**src/rtl/fe_stream_merger.sv**
```systemverilog
// fe_stream_merger
// Merges the per-front-end FWFT FIFO streams into a single word stream for the
// TCP TX buffer. Channels are served round-robin with bounded bursts. The output
// is a single register stage. Everything is clocked on BUS_CLK with a synchronous reset.

module fe_stream_merger #(
    parameter int N_CH      = 4,
    parameter int DSIZE     = 32,
    parameter int MAX_BURST = 16
) (
    input  logic                    BUS_CLK,
    input  logic                    BUS_RST,
    input  logic [N_CH-1:0]         CH_EN,
    input  logic [N_CH-1:0]         FIFO_EMPTY,
    input  logic [N_CH*DSIZE-1:0]   FIFO_DATA,
    output logic [N_CH-1:0]         FIFO_READ,
    input  logic                    OUT_READY,
    output logic                    OUT_WRITE,
    output logic [DSIZE-1:0]        OUT_DATA,
    output logic [N_CH-1:0]         GRANT,
    output logic [31:0]             WORD_CNT
);

    localparam int IW = (N_CH > 1) ? $clog2(N_CH) : 1;
    localparam int BW = $clog2(MAX_BURST + 1);
    localparam logic [BW-1:0] MAX_B = BW'(MAX_BURST);

    typedef enum logic {
        IDLE,
        BURST
    } state_t;

    state_t            state;
    logic [IW-1:0]     last;
    logic [BW-1:0]     burst_cnt;

    logic [N_CH-1:0]   req;
    logic [IW-1:0]     sel;
    logic              sel_found;
    logic [IW-1:0]     rr_cand;
    logic [N_CH-1:0]   sel_onehot;

    logic              load_ok;
    logic              grant_empty;
    logic              grant_en;
    logic [DSIZE-1:0]  grant_data;
    logic              pop;
    logic              burst_full;
    logic              burst_exit;

    // Round-robin search: the first requesting channel after the last one granted wins
    always_comb begin
        req       = CH_EN & ~FIFO_EMPTY;
        sel       = '0;
        sel_found = 1'b0;
        rr_cand   = '0;
        for (int k = 1; k <= N_CH; k++) begin
            rr_cand = IW'((int'(last) + k) % N_CH);
            if (!sel_found && req[rr_cand]) begin
                sel       = rr_cand;
                sel_found = 1'b1;
            end
        end
        sel_onehot = N_CH'(1) << sel;
    end

    // Pop decision for the granted channel; the output register must be free next cycle
    always_comb begin
        load_ok     = !OUT_WRITE || OUT_READY;
        grant_empty = FIFO_EMPTY[last];
        grant_en    = CH_EN[last];
        grant_data  = FIFO_DATA[int'(last)*DSIZE +: DSIZE];
        pop         = (state == BURST) && !BUS_RST && load_ok && !grant_empty
                      && grant_en && (burst_cnt < MAX_B);
        burst_full  = pop && ((burst_cnt + BW'(1)) == MAX_B);
        burst_exit  = grant_empty || !grant_en || (burst_cnt >= MAX_B) || burst_full;
        FIFO_READ   = pop ? GRANT : '0;
    end

    // Arbitration FSM, output register and transfer counter
    always_ff @(posedge BUS_CLK) begin
        if (BUS_RST) begin
            state     <= IDLE;
            last      <= IW'(N_CH - 1);
            burst_cnt <= '0;
            GRANT     <= '0;
            OUT_WRITE <= 1'b0;
            OUT_DATA  <= '0;
            WORD_CNT  <= '0;
        end else begin
            if (OUT_WRITE && OUT_READY) begin
                WORD_CNT <= WORD_CNT + 32'd1;
            end

            if (pop) begin
                OUT_DATA  <= grant_data;
                OUT_WRITE <= 1'b1;
            end else if (OUT_READY) begin
                OUT_WRITE <= 1'b0;
            end

            case (state)
                IDLE: begin
                    if (sel_found) begin
                        GRANT     <= sel_onehot;
                        last      <= sel;
                        burst_cnt <= '0;
                        state     <= BURST;
                    end
                end
                BURST: begin
                    if (pop) begin
                        burst_cnt <= burst_cnt + BW'(1);
                    end
                    if (burst_exit) begin
                        GRANT <= '0;
                        state <= IDLE;
                    end
                end
                default: begin
                    GRANT <= '0;
                    state <= IDLE;
                end
            endcase
        end
    end

endmodule

```
**config.mk**
```make
export PLATFORM = asap7
export DESIGN_NAME = fe_stream_merger
export DESIGN_NICKNAME = d
export VERILOG_FILES = /design/src/rtl/fe_stream_merger.sv
export SDC_FILE = /design/constraint.sdc
export NUM_CORES = 1
export LEC_CHECK = 0
export ABC_AREA = 1
export BUFFER_PORTS_ARGS = -buffer_cell BUFx2_ASAP7_75t_R
export CORE_MARGIN = 1.2
export CORE_UTILIZATION = 47
export CORNER = BC
export CTS_BUF_LIST = BUFx4_ASAP7_75t_R BUFx8_ASAP7_75t_R BUFx16f_ASAP7_75t_R
export CTS_CLUSTER_SIZE = 24
export DETAILED_ROUTE_END_ITERATION = 16
export PLACE_DENSITY = 0.77
export SETUP_SLACK_MARGIN = 40.0
export SLEW_MARGIN = 20
export SYNTH_ARGS = -nofsm -noshare
export SYNTH_HDL_FRONTEND = slang
export SYNTH_SLANG_ARGS = --single-unit
export TNS_END_PERCENT = 1
```
**constraint.sdc**
```tcl
# times in ps, capacitances in fF
create_clock -name BUS_CLK -period 230 [get_ports BUS_CLK]
set_input_delay 23 -clock BUS_CLK [delete_from_list [all_inputs] [get_ports BUS_CLK]]
set_output_delay 23 -clock BUS_CLK [all_outputs]
set_load 0.5 [all_outputs]
```
==> impl_metrics.toml, run 1 <==
[final_layout]
stdcell_area_um2 = 98.2
fin_nets = 1036
multi_input_area_um2 = 47.1
drive_gt1_share_pct = 53.2
diodes = 0
ff_latch_area_um2 = 22.5
instances_no_fill = 991
nFillCells = 898
area_delta_synth_final_pct = 28.6

[logic_synthesis]
ys_seq_area_share_pct = 29.4
synth_top_area_cell = "DFFHQNx1"
ys_warn_count = 1
synth-seq-cells = 77
yosys.area.top_type_share_pct = 29.4
syn-num-nets = 814
ys.flop_type = "DFFHQNx1"
synth_area_um2 = 76.3
avgSynthCellArea_um2 = 0.113
netlist-cell-type-count = 29
synth_area_leaders = "DFFHQNx1 (29%), OA21x2 (14%), INVx1 (5.8%)"
synthArstFlopShare_pct = 0
synth_cells = 675

[global_route]
grt_overflow = 0
grt_util_all_layers_pct = 9.68
grt_max_degree = 65
grt_pass1_wl_mm = 2.88
grt_pass1_vias = 6170

[routing]
routedWlPerCell_um = 1.83
drtIter0Drc = 48
drc = 0
dr.pass1.iters = 4
final_antenna_net_count = 0
wl_mm = 1.82
routed-via-count = 6323
via_per_inst = 6.38

[cts]
root_buffer = "BUFx4"
cts.sinks = 77
cts.htree.levels = 3
cts_buffer_depth = 2
cts_buffers = 9
clk_pin_slew_ps = 16
clk_latency_ps = 47
tritoncts = "built"

[worst_hold_path]
hold_path.startpoint = "OUT_READY"
hold_class = "input port to register"

[timing]
relSlewSlack_pct = 68.0
tightest_slew_ps = 103
slew_violations = 0
rsz0062_at_grt = "true"
fmax_mhz = 4010
period_share_pct = 108
setup_violations = 6
fin_ws_ps = -19.3
finalClockSkew_ps = 2.77
hold_viol = 0
post-route-min-period_ps = 249

[worst_setup_path]
critPathCaptureType = "primary output"
cpPeakStageDelay_ps = 55
path_max_fanout = 6
cpMaxStageDelayCell = "DFFHQNx2"
cp.arrival_ps = 226
critPathKind = "register to primary output"
cp.required_ps = 207
worstSetupStartpointType = "register"
cp_cell_sequence = "BUFx3 > OAI21x1 > AO21x1 > NAND2x2 > NOR2x2 > NAND2x2 > BUFx6f > NOR2x1 > BUFx3"
crit_start = "last[0]"
r2r_start = "last[0]"

[placed_design]
placed_cell_area_um2 = 94.4
dp_hpwl_mm = 1.47
port_buffers = 211
dp.cells = 968
pre_cts_ws_ps = 0.126
gp_congestion = 0.553

[floorplan]
die_area_um2 = 229
start_util_pct = 48.4
fp.coreArea_um2 = 158
die_y_um = 15.1
ios = 212
die_x_um = 15.1
rows = 46

[run]
maxCapViolCount = 0

[outcome]
violations = "setup timing"
outcome = "complete, but fails checks"

[pwr]
p_per_area_nw_per_um2 = 25500
leakagePower_nw = 63.9
peakVddDrop_mv = 8.82
==> flip-flops by register name (all words and copies together), names as in the netlist <==
signal	flops
last	2
state	1
WORD_CNT	32
OUT_WRITE	1
OUT_DATA	32
GRANT	4
burst_cnt	5
==> area by class of cell <==
cell class,instances,share of cell area (%)
Sequential cell,77,22.9
Clock buffer,11,1.29
Multi-Input combinational cell,455,48.0
Tap cell,92,2.73
Timing Repair Buffer,251,20.1
Inverter,103,4.83
Clock inverter,2,0.134
==> kinds of logic (layout without fill, tap and decap cells) <==
kind of cell / count (synthesis) / after routing / share of synthesized area (%)
XOR/XNOR: 3 / 3 / 0.630
buffers and inverters: 143 / 367 / 10.2
AO/OA/AOI/OAI: 231 / 231 / 32.3
AND/OR/NAND/NOR: 221 / 221 / 27.5
flip-flops: 77 / 77 / 29.4
==> path summary, 6_finish.rpt <==
kind / slack [ps] / cells past startpoint / endpoint
max: -19 / 9 / FIFO_READ[0]
min: 6 / 3 / OUT_WRITE
max reg2reg: -0.4 / 11 / GRANT[0]
min reg2reg: 39 / 1 / WORD_CNT[20]
==> worst max-delay path: cells and delay by family, from the launching register on <==
| family | cells | cell delay, ps |
|---|---|---|
| DFF | 1 | 55 |
| buffers and inverters | 3 | 48 |
| and+or+nand+nor | 4 | 43 |
| AOI/OAI and AO/OA | 2 | 30 |
==> power by group <==
group | internal, mW | switching (mW) | leakage (nW)
Combinational | 0.765 | 0.756 | 50.1
Sequential | 0.635 | 0.0402 | 12.7
Clock | 0.136 | 0.170 | 1.07
Total | 1.54 | 0.966 | 63.9
==> repair_timing <==
item                                   in CTS  in global routing
setup endpoints to repair                  66                 59
setup buffers                               9                  0
resized for setup                          17                 16
endpoints found under the hold margin       1                  0
hold buffers                                1                  0
pin swaps                                  18                 22
==> layout by cell type, fill, tap and decap left out, types with 3 or more instances in the layout <==
cell	Yosys	final
BUFx2	35	208
OA21x2	106	106
INVx1	101	94
DFFHQNx1	77	75
NOR2x1	48	48
NAND2x1	46	43
AO21x1	43	43
AND2x2	42	39
OR2x2	32	32
AO22x1	32	32
BUFx3	1	30
AOI21x1	26	26
AND3x1	24	23
OAI21x1	19	19
NAND3x1	12	10
BUFx6f	4	10
BUFx4	0	9
INVx2	1	7
NAND2x2	4	7
OA211x2	4	4
NOR2x2	3	3
AND2x4	0	3
==> synthesized netlist by cell type, drive strengths merged (3+ instances only) <==
cell type and number:
AOI21 26, AND2 42, OA21 106, BUF 40
AND3 24, NOR2 51, INV 103, NOR3 3
OR2 32, AO22 32, NAND2 50, NAND3 12
DFFHQN 77, OA211 4, AO21 43, OAI21 19
==> per-stage QoR <==
step	utilization, %	power [mW]	hold WS (ps)	setup TNS, ps
2_1_floorplan	-	1.85	34.9	0
4_1_cts	61.7	2.49	3.61	-73.0
3_5_place_dp	59.9	2.16	39.5	0
3_3_place_gp	59.9	2.15	39.4	0
6_report	62.3	2.50	5.95	-77.2
5_1_grt	62.3	2.60	2.90	-141
==> metal layers <==
| metal | track usage (%) | wire length, um |
|---|---|---|
| M7 | 0 | 0 |
| M4 | 4.98 | 224 |
| M2 | 19.5 | 648 |
| M5 | 4.49 | 112 |
| M6 | 0 | 0 |
| M3 | 18.6 | 832 |
Power figures use the tool's default switching activity.
==> inputs of run 2 (changes only) <==
--- a/config.mk
+++ b/config.mk
@@ -5,10 +5,9 @@
 export SDC_FILE = /design/constraint.sdc
 export NUM_CORES = 1
 export LEC_CHECK = 0
-export ABC_AREA = 1
 export BUFFER_PORTS_ARGS = -buffer_cell BUFx2_ASAP7_75t_R
 export CORE_MARGIN = 1.2
-export CORE_UTILIZATION = 47
+export CORE_UTILIZATION = 46
 export CORNER = BC
 export CTS_BUF_LIST = BUFx4_ASAP7_75t_R BUFx8_ASAP7_75t_R BUFx16f_ASAP7_75t_R
 export CTS_CLUSTER_SIZE = 24
==> run 2 against run 1 <==
  * The flow still finishes with violations (setup timing)
  * Critical path depth is 2 lower
  * Register-to-register slack worse by 21 ps
  * Synthesized cell count is 5.3% lower
  * Routed wire length is 4.6% lower
  * Area after synthesis is 7.2% lower
  * Die area is 4.4% lower
  * Total power is 50% lower
  * Worst hold slack better by 4.6 ps
  * Critical endpoint is now OUT_DATA[3]
==> impl_metrics.toml, run 2 <==
[global_route]
grt_pass1_wl_mm = 2.72
grt_util_all_layers_pct = 9.59
grt_max_degree = 131
grt_overflow = 0
grt_pass1_vias = 6128

[worst_hold_path]
worstHoldEndpoint = "OUT_WRITE"
hold_path.startpoint = "BUS_RST"
min_path_cells = 4
hold_class = "input port to register"

[worst_setup_path]
critPathBufInv = 3
cp.arrival_ps = 299
reg2reg_depth = 7
path_max_fanout = 52
critPathKind = "register to register"
rrSetupSlack_ps = -21
cp.required_ps = 277
r2r_start = "last[0]"
cpMaxStageDelayCell = "DFFHQNx3"
cp_cell_sequence = "BUFx3 > BUFx24 > BUFx24 > NAND2x2 > OA211x2 > OAI21x1 > OA211x2"
rr_endpoint = "OUT_DATA[3]"
critPathCaptureType = "register"
cpPeakStageDelay_ps = 52
path_delay_family = "buffers and inverters"
worstSetupStartpointType = "register"

[routing]
via_per_inst = 6.47
drc = 0
wl_mm = 1.74
drtIter0Drc = 184
dr.pass1.iters = 4
routedWlPerCell_um = 1.81
routed-via-count = 6192
final_antenna_net_count = 0

[floorplan]
start_util_pct = 47.1
rows = 45
die_area_um2 = 219
ios = 212
die_y_um = 14.8
fp.coreArea_um2 = 150
die_x_um = 14.8

[final_layout]
fin_util_pct = 63.6
fin_nets = 1001
layout_common_cells = "BUFx2 (209), INVx1 (152), OA211x2 (100), DFFHQNx1 (75), NAND2x2 (46)"
largestRegisters = "OUT_DATA x32, WORD_CNT x32, burst_cnt x5"
stdcell_area_um2 = 95.5
nFillCells = 817
drive_gt1_share_pct = 54.7
final_common_cell = "BUFx2"
diodes = 0
area_delta_synth_final_pct = 34.8

[pwr]
leakagePower_nw = 67.6
peakVddDrop_mv = 3.80
p_per_area_nw_per_um2 = 13000

[logic_synthesis]
synth_most_common_cell = "INVx1"
ys.flop_type = "DFFHQNx1"
synth_comb_area_leader = "compound AO/OA/AOI/OAI gates"
avgSynthCellArea_um2 = 0.111
synth-xor-area-share_pct = 2.55
ys_warn_count = 1
synth_area_leaders = "DFFHQNx1 (32%), OA211x2 (16%), NAND2x1 (9.8%)"
synth_cells = 639
synth_compound_area_share_pct = 28.0
synth_area_um2 = 70.8
synth_commonest_cells = "INVx1 (153), OA211x2 (100), NAND2x1 (79), DFFHQNx1 (77), OAI21x1 (40)"
syn-num-nets = 778
yosys.area.top_type_share_pct = 31.7
netlist-cell-type-count = 29
synth_top_area_cell = "DFFHQNx1"
synthArstFlopShare_pct = 0
synth-seq-cells = 77
synth_fa_ha_area_share_pct = 0
synth-simple-area-share_pct = 23.7
ys_seq_area_share_pct = 31.7

[timing]
post-route-min-period_ps = 251
fmax_mhz = 3980
tightest_slew_ps = 147
hold_viol = 0
relSlewSlack_pct = 54.2
fin_ws_ps = -21.2
period_share_pct = 109
setup_violations = 18
finalClockSkew_ps = 2.79
rsz0062_at_grt = "true"
slew_violations = 0

[cts]
cts.sinks = 77
root_buffer = "BUFx4"
clk_pin_slew_ps = 18
tritoncts = "built"
clk_latency_ps = 48
cts.htree.levels = 3
cts_buffer_depth = 2
cts_buffers = 9

[placed_design]
port_buffers = 211
placed_cell_area_um2 = 88.8
dp_hpwl_mm = 1.36
gp_congestion = 0.580

[outcome]
outcome = "complete, but fails checks"
violations = "setup timing"

[run]
maxCapViolCount = 0
run 2: changes by cell type after synthesis, moves of 21 or more:
cell	delta
OA21x2	-98
OA211x2	+96
INVx1	+52
NOR2x1	-43
AO21x1	-34
NAND2x1	+33
AO22x1	-32
AOI21x1	-24
OR2x2	-22
OAI21x1	+21
run 2: how the worst max path moves through the flow:
stage                       from      endpoint  slack [ps]  cells past startpoint
detailed placement  WORD_CNT[13]  WORD_CNT[22]           9                      7
global placement    WORD_CNT[13]  WORD_CNT[29]          10                      6
floorplan           WORD_CNT[15]  WORD_CNT[29]           6                      6
finish                   last[0]   OUT_DATA[3]         -21                      7
global route             last[0]   OUT_DATA[3]         -25                      7
CTS                      last[0]  FIFO_READ[0]          -2                      7
run 2: logic make-up (layout without fill, tap and decap cells):
group	Yosys count	after routing
xor+xnor	11	11
compound gates	171	171
flops	77	77
simple gates	187	187
buf+inv	193	421
run 2: metal layers:
metal | vias to the layer above | global-route usage [%] | wire (um)
M4 | 93 | 6.81 | 273
M6 | 0 | 0 | 0
M2 | 3136 | 18.9 | 588
M7 | - | 0 | 0
M5 | 0 | 4.32 | 102
M3 | 408 | 17.4 | 770
M1 | 2555 | - | -
run 2: timing repair:
| item | 4_1_cts | 5_1_grt |
|---|---|---|
| pin swaps | 89 | 58 |
| hold endpoints to repair | 2 | 0 |
| hold buffers | 2 | 0 |
| gates resized for setup | 49 | 21 |
| cloned | 0 | 1 |
| setup buffers | 5 | 2 |
| endpoints found under the setup margin | 60 | 59 |
run 2: final cells by class:
type                       count  area [um^2]  area share (%)
multi-input combinational    369         41.5            43.4
sequential                    77         22.5            23.6
timing repair buffer         252         20.6            21.6
inverter                     153         6.72            7.04
tap                           90         2.62            2.75
clock buffer                  12         1.30            1.36
clock inverter                 4        0.277           0.290
run 2: tightest hold or removal path, delay by kind of cell:
| family | cells | cell delay, ps |
|---|---|---|
| AO/OA/AOI/OAI | 1 | 7 |
| buffers and inverters | 3 | 40 |
run 2: stage by stage:
| stage | instances | total power, mW | hold WS (ps) | worst slack [ps] | TNS [ps] |
|---|---|---|---|---|---|
| floorplan | 639 | 0.797 | 33.8 | 6.02 | 0 |
| global placement | 930 | 0.880 | 44.3 | 9.78 | 0 |
| detailed placement | 930 | 0.883 | 46.0 | 8.53 | 0 |
| CTS | 953 | 1.22 | 9.62 | -2.42 | -9.33 |
| global route | 957 | 1.27 | 11.2 | -25.4 | -313 |
| finish | 957 | 1.24 | 10.5 | -21.2 | -210 |
run 2: power by group:
group	switching [mW]	leakage [nW]	internal (mW)
Combinational	0.190	53.7	0.197
Clock	0.179	1.17	0.141
Sequential	0.00553	12.7	0.526
==> inputs of run 3 (changes only) <==
--- a/config.mk
+++ b/config.mk
@@ -12,7 +12,8 @@
 export CTS_BUF_LIST = BUFx4_ASAP7_75t_R BUFx8_ASAP7_75t_R BUFx16f_ASAP7_75t_R
 export CTS_CLUSTER_SIZE = 24
 export DETAILED_ROUTE_END_ITERATION = 16
-export PLACE_DENSITY = 0.77
+export PLACE_DENSITY = 0.9
+export REMOVE_ABC_BUFFERS = 1
 export SETUP_SLACK_MARGIN = 40.0
 export SLEW_MARGIN = 20
 export SYNTH_ARGS = -nofsm -noshare
==> run 3 against run 2 <==
  * The run now ends clean
  * Non-clock buffer count up 6
  * Core utilization fell by 1.9 points
  * Final area fell by 3.0%
  * Fmax grew 12%
  * Clock power up 19%
  * Combinational power shrank 9.8%
  * Routed wire length down 4.6%
  * Largest power group unchanged
==> impl_metrics.toml, run 3 (synthesis gave the netlist of run 2 again) <==
[pwr]
p_per_area_nw_per_um2 = 13600
clkPwrFrac_pct = 30.2
power.switching_mw = 0.349
peakVddDrop_mv = 4.74
p_sw_share_pct = 27.6
internal-power_mw = 0.913
p_seq_share_pct = 42.2
leakagePower_nw = 63.4
pwr-share-comb_pct = 27.6

[run]
maxCapViolCount = 0

[worst_setup_path]
worstSetupStartpointType = "register"
critPathCaptureType = "primary output"
cp.arrival_ps = 200
cp.required_ps = 207
path_max_fanout = 6
critPathKind = "register to primary output"

[routing]
final_antenna_net_count = 0
drc = 0
routed-via-count = 6276
dr.pass1.iters = 4
via_per_inst = 6.52
drtIter0Drc = 173
wl_mm = 1.66
routedWlPerCell_um = 1.72

[timing]
post-route-min-period_ps = 223
finalClockSkew_ps = 2.76
hold_viol = 0
relSlewSlack_pct = 57.6
whs_ps = 2.11
tightest_slew_ps = 136
fin_ws_ps = 6.60
slew_violations = 0
rsz0062_at_grt = "true"
setup_violations = 0
period_share_pct = 97.1
fmax_mhz = 4480

[floorplan]
rows = 45
fp.coreArea_um2 = 150
die_y_um = 14.8
die_area_um2 = 219
ios = 212
start_util_pct = 47.1
die_x_um = 14.8

[global_route]
grt_pass1_wl_mm = 2.66
grt_max_degree = 74
grt_util_all_layers_pct = 9.32
grt_overflow = 0
grt_pass1_vias = 6040

[final_layout]
area_delta_synth_final_pct = 30.7
diodes = 0
fin_util_pct = 61.6
final_common_cell = "BUFx2"
drive_gt1_share_pct = 49.5
fin_nets = 1007
largestRegisters = "OUT_DATA x32, WORD_CNT x32, burst_cnt x5"
layout_common_cells = "BUFx2 (211), INVx1 (152), OA211x2 (100), NAND2x1 (79), DFFHQNx1 (75)"

[cts]
root_buffer = "BUFx4"
tritoncts = "built"
cts_buffer_depth = 2
cts.htree.levels = 3
clk_latency_ps = 47
clk_pin_slew_ps = 18
cts_buffers = 9
cts.sinks = 77

[worst_hold_path]
hold_class = "input port to register"

[placed_design]
pre_cts_ws_ps = 3.80
dp_hpwl_mm = 1.32
gp_congestion = 0.579
port_buffers = 211

[outcome]
outcome = "finished, final reports clean"
==> run 3: cell count changes in the layout (fill, tap and decap cells not counted), sizes merged <==
cell | before | now
BUF | 264 | 272
INV | 157 | 155
==> run 3: layout make-up <==
| cell class | instances | area (um^2) |
|---|---|---|
| Timing Repair Buffer | 258 | 20.3 |
| Tap cell | 90 | 2.62 |
| Multi-Input combinational cell | 369 | 38.5 |
| Inverter | 153 | 6.71 |
| Fill cell | 776 | 57.6 |
| Sequential cell | 77 | 22.5 |
| Clock buffer | 14 | 1.87 |
| Clock inverter | 2 | 0.117 |
==> run 3: metal layers <==
layer	wire, um	vias to the layer above	global-route usage [%]
M1	-	2567	-
M2	550	3139	18.5
M3	714	473	17.0
M4	297	97	6.86
M5	94	0	3.61
M6	0	0	0
M7	0	-	0
==> run 3: path summary, 6_finish.rpt <==
kind / cells past startpoint / start / endpoint / slack (ps)
min: 3 / OUT_READY / WORD_CNT[0] / 2
max reg2reg: 7 / WORD_CNT[9] / WORD_CNT[22] / 13
min reg2reg: 1 / burst_cnt[4] / burst_cnt[4] / 47
max: 6 / last[0] / FIFO_READ[2] / 7
==> run 3: per-stage QoR <==
stage                     TNS, ps  total power, mW  area, um^2  cells
after floorplan            -16177            0.819        67.5    599
after global placement          0            0.882        89.1    936
after detailed placement        0            0.884        89.1    936
after CTS                       0             1.26        92.0    962
after global routing        -3.96             1.30        92.6    963
final                           0             1.26        92.6    963
==> run 3: worst max-delay path: stages, from the launching register on <==
cell,delay [ps]
DFFHQNx3,56
INVx2,10
AND4x1,22
AO21x1,15
OA21x2,22
AND2x2,16
BUFx3,12
==> run 3: power groups by stage <==
stage | combinational (mW) | sequential, mW | clock, mW
after floorplan | 0.231 | 0.588 | 0
after global placement | 0.329 | 0.553 | 0
after detailed placement | 0.331 | 0.553 | 0
after CTS | 0.342 | 0.533 | 0.387
after global routing | 0.364 | 0.533 | 0.400
final | 0.349 | 0.533 | 0.381
==> run 3: what timing repair did <==
item                                    4_1_cts  5_1_grt
endpoints found under the hold margin         3        0
endpoints found under the setup margin       64       64
hold buffers                                  2        0
gates resized for setup                       5       11
pin swaps                                     8       42
setup buffers                                 8        1
